===== src/rtl/sl_receiver_if.sv =====
// ---------------------------------------------------------------------------
// sl_receiver_if -- bus bundle for the SL line receiver.
//
// Signals:
//   sl0, sl1          SL line pair (idle = both high, bit 0 = sl0 low only,
//                     bit 1 = sl1 low only, stop = both low)
//   wr_config_w       configuration word {freq_mode[2:0], reserved, length[5:0]}
//   wr_config_enable  load wr_config_w on this clock edge
//   r_config_w        configuration readback, reserved bit reads 0
//   data_out          last received data word, right-aligned
//   bit_count         number of data bits in the last word (parity excluded)
//   word_ready        one-cycle pulse when a word has been received
//   rx_error          one-cycle pulse on a framing error
//   parity_valid      odd parity held for the last word
//   length_valid      last word length matched the configured length
//   word_in_process   a frame is currently being received
//
// Modports: master drives the line and configuration, slave is the receiver.
// ---------------------------------------------------------------------------
interface sl_receiver_if;
   logic        sl0;
   logic        sl1;
   logic [9:0]  wr_config_w;
   logic        wr_config_enable;
   logic [9:0]  r_config_w;
   logic [31:0] data_out;
   logic [5:0]  bit_count;
   logic        word_ready;
   logic        rx_error;
   logic        parity_valid;
   logic        length_valid;
   logic        word_in_process;

   modport master (
      output sl0, sl1, wr_config_w, wr_config_enable,
      input  r_config_w, data_out, bit_count, word_ready, rx_error,
             parity_valid, length_valid, word_in_process
   );

   modport slave (
      input  sl0, sl1, wr_config_w, wr_config_enable,
      output r_config_w, data_out, bit_count, word_ready, rx_error,
             parity_valid, length_valid, word_in_process
   );
endinterface


===== src/rtl/sl_receiver.sv =====
// ---------------------------------------------------------------------------
// sl_receiver -- receiver for a two-wire SL symbol line.
//
// Each symbol is a bit pattern on the line (sl0 low = 0, sl1 low = 1)
// separated by idle; a stop pattern (both low) closes the frame. The last
// symbol of a frame is an odd-parity bit, the rest are data, first symbol
// most significant.
//
// Ports:
//   clk   system clock, all state changes on the rising edge
//   rst   synchronous active-high reset
//   bus   sl_receiver_if.slave (line inputs, config, result outputs)
//
// Optional feature: define SL_RX_TIMEOUT_EN to abort a frame that sees no
// accepted line change for 16 << freq_mode cycles. Without it freq_mode is
// only stored and read back.
// ---------------------------------------------------------------------------
module sl_receiver (
   input logic          clk,
   input logic          rst,
   sl_receiver_if.slave bus
);

   typedef enum logic [1:0] {WAIT_IDLE, IDLE, SYMBOL, RELEASE} state_t;

   // Line patterns as {sl1, sl0}
   localparam logic [1:0] PAT_IDLE = 2'b11;
   localparam logic [1:0] PAT_BIT0 = 2'b10;
   localparam logic [1:0] PAT_BIT1 = 2'b01;
   localparam logic [1:0] PAT_STOP = 2'b00;

   state_t      state;
   logic [1:0]  sync_a;      // first synchronizer stage
   logic [1:0]  sync_b;      // second synchronizer stage
   logic [1:0]  sync_c;      // previous synchronized sample, for acceptance
   logic [32:0] shift;       // symbols, first received ends up most significant
   logic [5:0]  count;       // symbols received in the current frame
   logic [2:0]  freq_mode;
   logic [5:0]  length;

   logic        stable;
   logic [1:0]  pat;
   logic        is_idle;
   logic        is_bit;
   logic        is_stop;
   logic        bit_val;
   logic        do_symbol;
   logic        do_stop;
   logic        unused_reserved;

   // The reserved config bit is not stored.
   assign unused_reserved = bus.wr_config_w[6];

   // A pattern is accepted once two consecutive synchronized samples agree,
   // which filters single-cycle glitches.
   assign stable    = (sync_b == sync_c);
   assign pat       = sync_b;
   assign is_idle   = stable && (pat == PAT_IDLE);
   assign is_stop   = stable && (pat == PAT_STOP);
   assign is_bit    = stable && ((pat == PAT_BIT0) || (pat == PAT_BIT1));
   assign bit_val   = (pat == PAT_BIT1);

   // A new symbol is taken only after idle separated it from the previous one
   // (RELEASE blocks re-counting a held bit). Stop only counts once a symbol
   // has been seen.
   assign do_symbol = is_bit  && ((state == IDLE) || (state == SYMBOL));
   assign do_stop   = is_stop && ((state == SYMBOL) || (state == RELEASE));

   assign bus.r_config_w = {freq_mode, 1'b0, length};

`ifdef SL_RX_TIMEOUT_EN
   logic [1:0]  last_pat;
   logic [11:0] quiet_cycles;
   logic [11:0] timeout_limit;
   logic        pat_change;

   assign timeout_limit = 12'd16 << freq_mode;
   assign pat_change    = stable && (pat != last_pat);
`endif

   // NOTE: all state here uses non-blocking assignments so every register
   // samples the pre-edge values of the others; reset is synchronous, so it
   // sits inside the clocked block rather than in the sensitivity list.
   always_ff @(posedge clk) begin
      if (rst) begin
         state                <= WAIT_IDLE;
         sync_a               <= PAT_IDLE;
         sync_b               <= PAT_IDLE;
         sync_c               <= PAT_IDLE;
         shift                <= '0;
         count                <= '0;
         freq_mode            <= 3'd0;
         length               <= 6'd32;
         bus.data_out         <= '0;
         bus.bit_count        <= '0;
         bus.word_ready       <= 1'b0;
         bus.rx_error         <= 1'b0;
         bus.parity_valid     <= 1'b0;
         bus.length_valid     <= 1'b0;
         bus.word_in_process  <= 1'b0;
`ifdef SL_RX_TIMEOUT_EN
         last_pat             <= PAT_IDLE;
         quiet_cycles         <= '0;
`endif
      end else begin
         sync_a         <= {bus.sl1, bus.sl0};
         sync_b         <= sync_a;
         sync_c         <= sync_b;
         bus.word_ready <= 1'b0;
         bus.rx_error   <= 1'b0;

         if (bus.wr_config_enable) begin
            freq_mode <= bus.wr_config_w[9:7];
            length    <= bus.wr_config_w[5:0];
         end

         if (state == WAIT_IDLE) begin
            if (is_idle) begin
               state <= IDLE;
               shift <= '0;
               count <= '0;
            end
         end else if (do_symbol) begin
            if (count == 6'd33) begin
               // 34th symbol: frame too long, drop it
               bus.rx_error        <= 1'b1;
               bus.word_in_process <= 1'b0;
               state               <= WAIT_IDLE;
            end else begin
               shift               <= {shift[31:0], bit_val};
               count               <= count + 6'd1;
               bus.word_in_process <= 1'b1;
               state               <= RELEASE;
            end
         end else if (do_stop) begin
            if (count >= 6'd2) begin
               // Drop the parity symbol; the shift register was cleared at
               // frame start, so the upper bits are already zero.
               bus.data_out     <= shift[32:1];
               bus.bit_count    <= count - 6'd1;
               bus.parity_valid <= ^shift;
               bus.length_valid <= ((count - 6'd1) == length);
               bus.word_ready   <= 1'b1;
            end else begin
               // A lone parity symbol carries no data
               bus.rx_error     <= 1'b1;
            end
            bus.word_in_process <= 1'b0;
            state               <= WAIT_IDLE;
         end else if ((state == RELEASE) && is_idle) begin
            state <= SYMBOL;
         end

`ifdef SL_RX_TIMEOUT_EN
         if (stable)
            last_pat <= pat;
         // Only a quiet line (no accepted change) ever reaches the abort,
         // so it never competes with a symbol or stop taken above.
         if ((state == SYMBOL) || (state == RELEASE)) begin
            if (pat_change) begin
               quiet_cycles <= '0;
            end else if (quiet_cycles == timeout_limit - 12'd1) begin
               bus.rx_error        <= 1'b1;
               bus.word_in_process <= 1'b0;
               state               <= WAIT_IDLE;
               quiet_cycles        <= '0;
            end else begin
               quiet_cycles <= quiet_cycles + 12'd1;
            end
         end else begin
            quiet_cycles <= '0;
         end
`endif
      end
   end

endmodule


===== src/flat_wrapper.sv =====
// flat-port wrapper written by rule: the top's interface ports become plain ports
module sl_receiver_flat 
  (clk, rst, bus_sl0, bus_sl1, bus_wr_config_w, bus_wr_config_enable, bus_r_config_w, bus_data_out, bus_bit_count, bus_word_ready, bus_rx_error, bus_parity_valid, bus_length_valid, bus_word_in_process);
  sl_receiver_if bus_i ();
  input logic clk;
  input logic rst;
  input wire logic [$bits(bus_i.sl0)-1:0] bus_sl0;
  input wire logic [$bits(bus_i.sl1)-1:0] bus_sl1;
  input wire logic [$bits(bus_i.wr_config_w)-1:0] bus_wr_config_w;
  input wire logic [$bits(bus_i.wr_config_enable)-1:0] bus_wr_config_enable;
  output wire logic [$bits(bus_i.r_config_w)-1:0] bus_r_config_w;
  output wire logic [$bits(bus_i.data_out)-1:0] bus_data_out;
  output wire logic [$bits(bus_i.bit_count)-1:0] bus_bit_count;
  output wire logic [$bits(bus_i.word_ready)-1:0] bus_word_ready;
  output wire logic [$bits(bus_i.rx_error)-1:0] bus_rx_error;
  output wire logic [$bits(bus_i.parity_valid)-1:0] bus_parity_valid;
  output wire logic [$bits(bus_i.length_valid)-1:0] bus_length_valid;
  output wire logic [$bits(bus_i.word_in_process)-1:0] bus_word_in_process;
  assign bus_i.sl0 = bus_sl0;
  assign bus_i.sl1 = bus_sl1;
  assign bus_i.wr_config_w = bus_wr_config_w;
  assign bus_i.wr_config_enable = bus_wr_config_enable;
  assign bus_r_config_w = bus_i.r_config_w;
  assign bus_data_out = bus_i.data_out;
  assign bus_bit_count = bus_i.bit_count;
  assign bus_word_ready = bus_i.word_ready;
  assign bus_rx_error = bus_i.rx_error;
  assign bus_parity_valid = bus_i.parity_valid;
  assign bus_length_valid = bus_i.length_valid;
  assign bus_word_in_process = bus_i.word_in_process;
  sl_receiver u_core (.clk(clk), .rst(rst), .bus(bus_i));
endmodule

===== config.mk =====
export PLATFORM = ihp-sg13g2
export DESIGN_NAME = sl_receiver_flat
export DESIGN_NICKNAME = d
export VERILOG_FILES = /design/src/rtl/sl_receiver_if.sv /design/src/rtl/sl_receiver.sv /design/src/flat_wrapper.sv
export SDC_FILE = /design/constraint.sdc
export NUM_CORES = 1
export LEC_CHECK = 0
export BUFFER_PORTS_ARGS = -buffer_cell sg13g2_buf_2
export CAP_MARGIN = 20
export CORE_ASPECT_RATIO = 2
export CORE_MARGIN = 20
export CORE_UTILIZATION = 25
export CTS_CLUSTER_DIAMETER = 150
export DETAILED_ROUTE_END_ITERATION = 8
export PLACE_DENSITY = 0.45
export SETUP_SLACK_MARGIN = 0.5
export SLEW_MARGIN = 5
export SYNTH_ARGS = -nofsm -noshare
export SYNTH_HDL_FRONTEND = slang
export SYNTH_SLANG_ARGS = --single-unit

===== constraint.sdc =====
create_clock -name clk -period 1.2 [get_ports clk]
set_input_delay 0.24 -clock clk [delete_from_list [all_inputs] [get_ports clk]]
set_output_delay 0.24 -clock clk [all_outputs]
set_load 0.02 [all_outputs]

==> results of run 1 <==
-- cell usage after synthesis --
cell type and number:
sg13g2_dfrbpq_1 99, sg13g2_nand2_1 85, sg13g2_a21oi_1 53, sg13g2_inv_1 34, sg13g2_a22oi_1 33, sg13g2_xnor2_1 32
sg13g2_nor2_1 23, sg13g2_buf_1 16, sg13g2_nand2b_1 10, sg13g2_xor2_1 10, sg13g2_buf_8 8, sg13g2_nor3_1 8
sg13g2_or2_1 8, sg13g2_nand3b_1 6, sg13g2_nand3_1 5, sg13g2_nor2_2 5, sg13g2_o21ai_1 5, sg13g2_and2_1 4
sg13g2_buf_2 4, sg13g2_nand4_1 4, sg13g2_nor2b_1 4, sg13g2_nor4_1 3, sg13g2_buf_4 2, sg13g2_nor2b_2 2
sg13g2_mux2_1 1, sg13g2_nand2b_2 1, sg13g2_nor3_2 1, sg13g2_tiehi 1, sg13g2_tielo 1
-- timing repair --
action                                 CTS  global route
hold buffers                             0             0
pin swaps                               42            47
gates resized for setup                200            74
endpoints found under the hold margin    0             0
setup endpoints to repair              136           136
setup buffers                           55            34
-- layer usage --
layer | track usage [%] | wire, um
Metal2 | 13.9 | 11000
Metal3 | 6.16 | 6120
Metal4 | 0 | 310
Metal5 | 0 | 0
-- critical path, cell delays in order, from the launching register on --
cell and delay [ns]:
sg13g2_dfrbpq_2 0.18, sg13g2_buf_1 0.07, sg13g2_nor4_2 0.09, sg13g2_buf_2 0.11, sg13g2_buf_2 0.08, sg13g2_nand2_2 0.06
sg13g2_nor2_2 0.11, sg13g2_buf_8 0.12, sg13g2_buf_16 0.08, sg13g2_buf_16 0.07, sg13g2_nand2_2 0.06, sg13g2_a21oi_2 0.06
-- through the flow --
step | instances | setup WS (ns) | area [um2]
2_1_floorplan | 566 | 0.0672 | 9090
3_3_place_gp | 683 | -0.0765 | 10100
3_5_place_dp | 684 | -0.129 | 10100
4_1_cts | 771 | -0.0364 | 12900
5_1_grt | 805 | -0.116 | 13600
6_report | 805 | -0.0230 | 13600
-- where the power goes --
part	total (mW)	switching [mW]	internal, mW
registers	4.51	0.0161	4.49
logic	0.292	0.156	0.136
clock network	3.08	1.03	2.05
-- registers in the layout (all words and copies together) (netlist names) --
name                        count
u_core.bus.bit_count            6
u_core.bus.data_out            32
u_core.bus.length_valid         1
u_core.bus.parity_valid         1
u_core.bus.rx_error             1
u_core.bus.word_in_process      1
u_core.bus.word_ready           1
u_core.count                    6
u_core.freq_mode                3
u_core.length                   6
u_core.pat                      2
u_core.shift                   33
u_core.state                    2
u_core.sync_a                   2
u_core.sync_c                   2
-- cell usage in the layout (no fill, tap or decap), types with 6 or more instances in the layout --
| master | Yosys | routed |
|---|---|---|
| sg13g2_a21oi_1 | 53 | 21 |
| sg13g2_buf_2 | 4 | 31 |
| sg13g2_xnor2_1 | 32 | 32 |
| sg13g2_nand3b_1 | 6 | 6 |
| sg13g2_nor2_2 | 5 | 12 |
| sg13g2_nand2b_1 | 10 | 8 |
| sg13g2_nor3_2 | 1 | 9 |
| sg13g2_a22oi_1 | 33 | 33 |
| sg13g2_tiehi | 1 | 99 |
| sg13g2_xor2_1 | 10 | 10 |
| sg13g2_dfrbpq_2 | 0 | 70 |
| sg13g2_nand2_2 | 0 | 44 |
| sg13g2_or2_1 | 8 | 8 |
| sg13g2_inv_1 | 34 | 47 |
| sg13g2_nand2_1 | 85 | 41 |
| sg13g2_nor2_1 | 23 | 16 |
| sg13g2_dfrbpq_1 | 99 | 29 |
| sg13g2_buf_16 | 0 | 33 |
| sg13g2_buf_1 | 16 | 122 |
| sg13g2_a21oi_2 | 0 | 32 |
| sg13g2_buf_8 | 8 | 69 |
-- path summary, 6_finish.rpt --
| path | startpoint | to | slack (ns) | cells after the start |
|---|---|---|---|---|
| max | u_core.sync_c[1] | u_core.bus.data_out[5] | -0.02 | 11 |
| min reg2reg | u_core.sync_a[1] | u_core.pat[1] | 0.28 | 1 |
| min | bus_sl0 | u_core.sync_a[0] | 0.11 | 2 |
| max reg2reg | u_core.sync_c[1] | u_core.bus.data_out[5] | -0.02 | 11 |
-- final cells by class --
type / instances / share of cell area (%)
Inverter: 34 / 1.36
Sequential cell: 99 / 36.5
Tie cell: 100 / 5.32
Clock inverter: 13 / 0.519
Clock buffer: 19 / 5.60
Timing Repair Buffer: 237 / 26.0
Multi-Input combinational cell: 303 / 24.7
-- logic make-up (layout without fill, tap and decap cells) --
family / after synthesis / after routing
AND/OR/NAND/NOR: 169 / 169
flip-flops: 99 / 99
AO/OA/AOI/OAI: 91 / 91
buffers and inverters: 64 / 303
XOR/XNOR: 42 / 42
other: 2 / 100
multiplexers: 1 / 1
==> results by stage, run 1 <==
Clock tree:
- The number of H-tree branching levels is 4.
- The tree is rooted in a sg13g2_buf_8.
- The total CTS buffers is 17.
- Counting along the longest clock path gives a buffer depth of 2.
- The clock net sink count is 99.
- The TritonCTS clock tree is done.
- After clock tree synthesis, the clock-pin slew on the worst setup and hold paths is 0.03 ns.
- The clock latency on the worst-skew pair is 0.30 ns.

Cells and area:
- The repair_antennas step left the layout with diodes totalling 0.
- The fraction of the core area covered by cells at the end of the flow is 41.8%.
- The area growth from synthesis to layout is 63.6%.
- The number of fillers in the final layout is 2049.
- In the final layout, the share of cells above drive strength 1 is 38.4%.
- The area of all sequential standard cells is 4980 um2.
- Summing all multi-input logic gate instances after layout gives 3370 um2.
- In the final design database the tool counted 807 nets.

STA:
- The minimum hold slack is 0.109 ns.
- The count of final setup violators is 20.
- Setup repair after global routing could not meet its margin everywhere.
- The worst slew margin relative to its limit is 90.1%.
- The ratio of final minimum period to clock period is 102%.
- The max-fanout violation count is 1.
- The final-report max-slew violation count was 0.
- The post-route minimum period is 1.22 ns.
- Static timing analysis puts the maximum clock frequency at 0.818 GHz.
- Summed over all failing endpoints, the final setup total negative slack is -0.210 ns.
- The pin slew with the least headroom to its limit is 0.248 ns.
- The clock arrives with 0.00607 ns of skew.
- The number of endpoints with negative hold slack in the final report came to 0.
- The worst-case setup margin in the final layout is -0.0230 ns.

Yosys:
- Summed over all instances, the cell type with the most area after synthesis is sg13g2_dfrbpq_1.
- The share of the Yosys chip area taken by registers is 58.2%.
- The portion of netlist area occupied by mux cells is 0.218%.
- The dominant combinational cell family by area after synthesis is simple AND/OR/NAND/NOR gates.
- The warning count from the yosys run is 1.
- The number of distinct library cells after synthesis is 29.
- The cell count after synthesis is 468.
- The fraction of the mapped netlist area in simple logic gates is 16.8%.
- The share of the synthesized netlist area taken by xor and xnor gates is 7.32%.
- The average instance in the mapped netlist occupies 17.8 um2.
- The register bit count reported by yosys is 99.
- The fraction of the mapped netlist area in compound gates is 10.6%.
- Ranked by total cell area, the synthesized netlist is headed by sg13g2_dfrbpq_1 58%, sg13g2_nand2_1 7.4%, sg13g2_a21oi_1 5.8%.
- After synthesis, the largest area contributor takes up 58.2% of total cell area.
- The cell area that synthesis handed to floorplanning was 8330 um2.

Floorplan:
- In this run the count of I/O pins placed on the die edge is 68.
- The placeable core area is 32600 um2.
- The die covers 50400 um2.
- The row count is 67.
- The initial utilization of the core area, before any placement, comes to 25.6%.
- For this floorplan the total number of well-tap instances is 0.
- The overall die height is 298 um.
- The die boundary width is 169 um.

Global routing:
- Entering global routing, the biggest net connects 17 pins.
- The initial antenna violation count was 0.
- The first-pass GRT wire length is 26900 um.
- After global routing the overflow that remains totals 0.
- Global routing used 4.80% of the available tracks.
- The number of global-route vias before repair is 3914.

Drt:
- Dividing the detail-routed wire length by the instance count gives 21.6 um.
- The number of design-rule violations left by the first detailed-router iteration is 115.
- The first-pass iteration count of the detailed router is 4.
- The final routed DRC violation total is 0.
- The total routed wirelength is 17400 um.
- The remaining number of nets flagged by the antenna check after routing is 0.
- The via count is 3852.
- The detailed-route vias per instance is 4.79.

Pwr:
- For this design the static power due to leakage is 1290 nW.
- The peak ir drop on the vdd network is 8.20 mV.
- The total power is 7.87 mW.
- In this run the power density over the cells is 578 nW/um2.

Worst setup path:
- In this run the worst path has a maximum fanout of 7.
- The required time reported for the critical path endpoint is 1.37 ns.
- The element type at the critical path end is a register.
- The category of the worst setup path launch point is a register.
- By startpoint and endpoint, the worst setup path is classified as reg2reg.
- For the worst setup path, the data arrival time is 1.39 ns.

Hold path:
- The min-delay analysis places its worst path in the category in2reg.

Placed design:
- The number of buffers added on ports is 65.
- At the end of routability-driven placement, the weighted congestion stood at 0.512.
- The HPWL after detailed placement is 12800 um.

Status:
- The checks that failed: max-fanout violations, negative setup slack.
- The flow ran to the end, but the final reports show violations.

Flow run:
- Max-cap violations in this run came to 0.
No activity file was read; power rests on OpenSTA's default activity.
==> run 2, diff against run 1 <==
- CORE_UTILIZATION: 25 -> 51
- PLACE_DENSITY: 0.45 -> 0.79
==> results by stage, run 2 (synthesis results as in run 1) <==
Hold path:
- The worst hold path terminates at u_core.sync_a[0].
- The hold path startpoint is bus_sl0.
- The class of the worst hold path is in2reg.
- The worst hold path passes through 2 cells.

Placed design:
- The wire-length estimate of the detail-placed layout is 12700 um.
- Buffers placed on the I/O ports in this run total 65.
- Counting tap cells, the placed design contains a total of 696 instances.
- The final weighted congestion in routability-driven placement is 0.545.

Drt:
- The first-pass iteration count of the detailed router is 5.
- The routed design has 28500 um of wire.
- After detailed routing, the average wire length per cell comes to 34.6 um.
- The via count is 5174.
- In this run the remaining antenna-violating nets after routing total 0.
- The final routed DRC violation total is 0.
- The number of design-rule violations left by the first detailed-router iteration is 615.
- After detailed routing, the number of vias per cell comes to 6.27.

STA:
- The final-report max-slew violation count is 0.
- The pin slew with the least headroom to its limit is 0.255 ns.
- The max-fanout violation count is 1.
- The post-route minimum period is 1.47 ns.
- The number of endpoints with negative hold slack in the final report is 0.
- Timing would allow up to 0.682 GHz.
- The worst slew margin relative to its limit is 89.8%.
- Between clock sinks in the finished design, the worst skew comes to 0.00977 ns.
- The final critical path takes up 122% of the cycle.
- Setup repair after global routing could not meet its margin everywhere.
- The count of final setup violators is 83.
- In the post-route analysis, the smallest setup slack over all paths is -0.267 ns.

Cells and area:
- In the final layout, the registers with the most flip-flops are u_core.shift x33, u_core.bus.data_out x32.
- The commonest non-fill, non-tap cell in the layout is sg13g2_buf_1.
- u_core.shift holds more flip-flops than any other register.
- The antenna diode count is 0.
- The area growth from synthesis to layout is 66.2%.
- The finished layout holds 825 standard cells, fillers aside.
- The top cell types in the final layout, fill and taps aside, are 135 x sg13g2_buf_1, 99 x sg13g2_tiehi, 79 x sg13g2_buf_8, 58 x sg13g2_dfrbpq_2, 51 x sg13g2_nand2_2.
- The net count of the finished layout is 829.
- The register with the most flip-flops in the layout has 33 of them.
- The number of fillers in the final layout is 404.
- Cells with a size suffix above 1 make up 39.8% of the layout.

Clock tree:
- In this run the number of H-tree levels came out at 4.
- The cell at the root of the clock tree is sg13g2_buf_8.
- Clock-pin slew was measured on the worst setup and hold paths at 0.03 ns.
- TritonCTS built the clock tree.
- The clock latency on the worst-skew pair is 0.30 ns.
- The worst-case clock buffer depth is 2.
- For this design, the sink count on the clock tree is 99.
- Buffers inserted during clock tree synthesis total 17.

Pwr:
- The total power is 8.01 mW.
- The analysis attributes to cell leakage a power of 305 nW.
- The peak ir drop on the vdd network is 3.99 mV.
- Power spread over the standard cell area amounts to 578 nW/um2.

Worst setup path:
- The worst setup path is launched from a register.
- The worst setup path category is reg2reg.
- The setup check on the worst reg-to-reg path leaves a slack of -0.27 ns.
- For the worst flop-to-flop path, the logic depth is 9.
- In this run the critical register-to-register path is launched from u_core.count[1].
- Of all nets on the critical path, the largest fanout is 7.
- The element type at the critical path end is a register.
- The arrival time of data at the critical path endpoint is 1.64 ns.
- The destination of the worst register-to-register timing path is u_core.bus.length_valid.
- Data on the critical path is required at its endpoint by 1.37 ns.

Floorplan:
- The die boundary width is 130 um.
- The core region is 15900 um2.
- The number of well-tap cells placed is 0.
- Once the floorplan was initialized, standard cells occupied 52.3% of the core.
- The overall die height is 221 um.
- In this run the core area contains 47 standard-cell rows.
- The floorplan step defined a die boundary enclosing 28800 um2.
- The number of top-level design ports is 68.

Global routing:
- The Metal3 global-route usage is 12.3%.
- The Metal2 usage is 35.1%.
- Entering global routing, the biggest net connects 17 pins.
- The number of global-route vias before repair is 4606.
- The total overflow left after global routing is 0.
- For this run, global-route usage on Metal4 was measured as 2.34%.
- The layer with the highest usage after global routing is Metal2.
- The first-pass GRT wire length is 35400 um.
- The initial antenna violation count is 0.
- In the global route stage, overall resource usage came out at 11.5%.

Flow run:
- The reported max-cap violation count is 0.

Status:
- The checks that failed: max-fanout violations, negative setup slack.
- The run finished, with violations left.
run 2: cell types whose count changed in the layout (fill, tap and decap cells not counted), sizes merged:
cell / change
buf: +20
run 2: layout make-up:
| class | count | area (um2) | share of cell area (%) |
|---|---|---|---|
| clock buffers | 17 | 749 | 5.41 |
| clock inverters | 13 | 70.8 | 0.511 |
| inverters | 34 | 187 | 1.35 |
| multi-input cells | 303 | 3470 | 25.0 |
| flip-flops and latches | 99 | 4960 | 35.8 |
| tie cells | 100 | 726 | 5.24 |
| repair buffers | 259 | 3690 | 26.7 |
run 2: how the worst max path moves through the flow:
stage | startpoint | to
4_1_cts | u_core.shift[31] | u_core.bus.parity_valid
6_report | u_core.count[1] | u_core.bus.length_valid
5_1_grt | u_core.shift[4] | u_core.bus.parity_valid
2_1_floorplan | u_core.pat[1] | u_core.shift[2]
3_3_place_gp | u_core.pat[0] | u_core.shift[0]
3_5_place_dp | u_core.pat[1] | u_core.shift[0]
run 2: metrics by stage:
step | utilization [%] | hold slack (ns) | cell area [um2] | setup TNS [ns] | worst slack (ns)
CTS | 82.7 | 0.0964 | 13200 | -0.206 | -0.0379
finish | 86.9 | 0.117 | 13900 | -11.11 | -0.267
global placement | 63.8 | 0.274 | 10200 | -0.778 | -0.0600
global route | 86.9 | 0.0964 | 13900 | -15.64 | -0.309
floorplan | - | 0.269 | 9090 | 0 | 0.0672
detailed placement | 63.8 | 0.278 | 10200 | -2.66 | -0.121
run 2: critical path: stages, from the launching register on:
cell and delay (ns):
sg13g2_dfrbpq_1 0.25, sg13g2_nor3_2 0.18, sg13g2_buf_2 0.14, sg13g2_buf_1 0.10, sg13g2_xnor2_1 0.08, sg13g2_nand2_1 0.07, sg13g2_o21ai_1 0.10, sg13g2_o21ai_1 0.15
sg13g2_nand4_1 0.16, sg13g2_a21oi_1 0.10
run 2: routing by layer:
layer | routed length (um) | share of wire (%)
Metal2 | 14700 | 52
Metal3 | 9360 | 33
Metal4 | 4410 | 15
Metal5 | 21 | 0.074
run 2: where the power goes:
group,internal (mW),switching [mW]
registers,4.49,0.0197
logic,0.145,0.209
clock network,2.03,1.12
run 2: repair_timing:
| item | in CTS | in global routing |
|---|---|---|
| setup endpoints to repair | 138 | 143 |
| setup buffers | 61 | 38 |
| pin swaps | 57 | 54 |
| hold buffers | 0 | 0 |
| gates resized for setup | 236 | 65 |
==> run 3, diff against run 2 <==
- CTS_BUF_LIST: unset -> sg13g2_buf_16
==> results by stage, run 3 (synthesis results as in run 1) <==
STA:
- The worst slew margin relative to its limit is 89.8%.
- The max-fanout violation count came to 1.
- Static timing analysis puts the maximum clock frequency at 0.620 GHz.
- Setup slack on the critical path of the routed design comes to -0.412 ns.
- The routed design could run at a clock period as short as 1.61 ns.
- The final-report max-slew violation count is 0.
- The setup total negative slack is -11.16 ns.
- The number of endpoints with negative hold slack in the final report is 0.
- The ratio of final minimum period to clock period is 134%.
- For the pin with the worst max-slew slack, the measured transition is 0.255 ns.
- Setup violations remaining at the end of the flow were counted as 83.
- Between clock sinks in the finished design, the worst skew comes to 0.0103 ns.
- Setup repair after global routing could not meet its margin everywhere.

Hold path:
- The hold path endpoint is u_core.sync_a[0].
- The cell depth of the worst hold path is 2.
- The class of the worst hold path is in2reg.
- The worst hold path begins at bus_sl0.

Pwr:
- In this run the power density over the cells is 578 nW/um2.
- The peak ir drop on the vdd network is 10.4 mV.
- Net switching is 16.8% of the power.
- Internal power comes to 6.72 mW.
- The clock network power share is 39.6%.
- The cell leakage power is 303 nW.
- For this design the total switching power over the nets is 1.36 mW.
- The portion of total power attributed to sequential cells is 55.8%.
- Per report_power, the combinational group accounts for 4.5% of the total.

Worst setup path:
- At the worst endpoint, the required time is 1.28 ns.
- In this run the worst setup path begins at u_core.count[0].
- STA classifies the critical path endpoint as a register.
- The beginning of the worst register-to-register path is u_core.count[0].
- On the critical path, the stage with the largest delay is an instance of sg13g2_dfrbpq_2.
- The depth of the worst register-to-register path is 9.
- The critical path goes through buf_2 -> nor3_2 -> buf_2 -> nand3_1 -> o21ai_1 -> o21ai_1 -> o21ai_1 -> nand4_1 -> a21oi_1.
- The setup check on the worst reg-to-reg path leaves a slack of -0.41 ns.
- On the worst path, the slowest cell contributes a delay of 0.20 ns.
- Data on the critical path arrives at its endpoint at 1.69 ns.
- The critical path is of the reg2reg type.
- The worst setup path is launched from a register.
- The critical path contains buffers and inverters numbering 2 combined.
- Broken down by cell family, the worst path's largest delay share belongs to compound AO/OA/AOI/OAI gates.
- The cell with the most instances on the worst path is sg13g2_o21ai_1.
- The maximum fanout along the worst path is 4.
- The destination of the worst register-to-register timing path is u_core.bus.length_valid.

Floorplan:
- Across the placement rows, the number of tap cells is 0.
- Once the floorplan was initialized, standard cells occupied 52.3% of the core.
- The floorplan step defined a die boundary enclosing 28800 um2.
- The floorplan step defined a core boundary enclosing 15900 um2.
- After floorplanning, the core was divided into 47 placement rows.
- The die boundary width is 130 um.
- The die is 221 um tall.
- In this run the count of I/O pins placed on the die edge is 68.

Clock tree:
- The TritonCTS clock tree is done.
- The clock latency on the worst-skew pair is 0.22 ns.
- Clock-pin slew was measured on the worst setup and hold paths at 0.03 ns.
- The number of buffers inserted for hold repair after clock tree synthesis is 0.
- The worst-case clock buffer depth is 2.
- The cell at the root of the clock tree is sg13g2_buf_16.
- In this run the number of H-tree levels came out at 4.
- Clock tree synthesis inserted a total of 17 buffers.
- The clock drives 99 sinks.

Drt:
- The count of nets left with antenna violations once routing finished came out at 0.
- Dividing the detail-routed via count by the number of cells gives 6.40.
- The routed layout has 5303 vias.
- Detailed routing placed a total of 4750 um of wire on Metal4.
- The routed length on Metal3 is 9940 um.
- After detailed routing, the average wire length per cell comes to 35.9 um.
- The first-pass iteration count of the detailed router is 5.
- The final routed DRC violation total is 0.
- For this block, the initial DRC count from the detailed router was 491.
- Wires add up to 29800 um.
- The detailed router put a total of 15000 um of wire on Metal2.

Cells and area:
- The area growth from synthesis to layout is 67.8%.
- The number of fillers in the final layout is 383.
- The number of flip-flops in the largest register is 33.
- In the final layout, the share of cells above drive strength 1 is 40.3%.
- The largest registers in the layout are u_core.shift x33, u_core.bus.data_out x32.
- The library cell used most frequently in the layout, excluding fill and tap cells, is sg13g2_buf_1.
- The net count of the finished layout is 832.
- The antenna diode count is 0.
- The library cells used most frequently in the layout, excluding fill and tap cells, are 134 x sg13g2_buf_1, 99 x sg13g2_tiehi, 75 x sg13g2_buf_8, 64 x sg13g2_dfrbpq_2, 52 x sg13g2_nand2_2.
- The most flop-heavy register is u_core.shift.
- The final cell count without fillers is 828.

Placed design:
- Input and output buffers added on the ports amount to 65.
- The total placed cells including tap cells is 696.
- At the end of routability-driven placement, the weighted congestion stood at 0.545.
- The half-perimeter wire length of the detailed placement result is 12700 um.

Flow run:
- The reported max-cap violation count is 0.

Global routing:
- The number of global-route vias before repair is 4705.
- Entering global routing, the biggest net connects 17 pins.
- Global routing used 11.6% of the available tracks across all layers.
- After global routing the overflow that remains totals 0.
- The first global-routing pass estimated 36000 um of wire.
- The initial antenna violation count was 0.

Status:
- The checks that failed: max-fanout violations, negative setup slack.
- The flow ran to the end, but the final reports show violations.
run 3: final cells by class:
cell class	instances	area (um2)	area share (%)
clock buffer	17	771	5.51
sequential	99	4970	35.5
inverter	34	187	1.34
timing repair buffer	262	3820	27.3
clock inverter	13	70.8	0.506
multi-input combinational	303	3450	24.6
tie	100	726	5.19
run 3: how the worst max path moves through the flow:
stage	cells past startpoint	endpoint	slack (ns)
after floorplan	8	u_core.shift[2]	0.07
after global placement	8	u_core.shift[0]	-0.06
after detailed placement	8	u_core.shift[0]	-0.12
after CTS	7	u_core.bus.parity_valid	-0.04
after global routing	9	u_core.bus.length_valid	-0.41
final	9	u_core.bus.length_valid	-0.41
run 3: routing by layer:
layer	vias to the layer above	share of wire, %	GRT usage [%]
Metal5	-	0.20	0
Metal4	9	16	1.64
Metal3	510	33	13.2
Metal2	2554	50	34.9
Metal1	2230	-	-
run 3: what timing repair did:
action / CTS / global route
setup buffers: 60 / 42
pin swaps: 56 / 56
endpoints found under the hold margin: 0 / 0
setup endpoints to repair: 141 / 140
resized for setup: 249 / 67
run 3: per-stage QoR:
step	power, mW	hold slack, ns	util (%)	worst slack [ns]	cell area [um2]
floorplan	4.68	0.269	-	0.0672	9090
global placement	4.74	0.274	63.8	-0.0600	10200
detailed placement	4.75	0.278	63.8	-0.121	10200
CTS	7.89	0.178	83.5	-0.0366	13300
global route	8.22	0.193	87.7	-0.409	14000
finish	8.08	0.200	87.7	-0.412	14000
run 3: worst reg2reg max path: cells and delay by family, from the launching register on:
kind	cells	stage delay (ns)
AOI/OAI and AO/OA	4	0.62
and+or+nand+nor	3	0.41
buffers and inverters	2	0.23
DFF	1	0.20
run 3: power groups by stage:
stage | Combinational (mW) | Clock (mW) | Sequential, mW
final | 0.365 | 3.20 | 4.51
after global routing | 0.387 | 3.32 | 4.51
after CTS | 0.277 | 3.11 | 4.51
after detailed placement | 0.218 | 0 | 4.53
after global placement | 0.212 | 0 | 4.53
after floorplan | 0.141 | 0 | 4.54
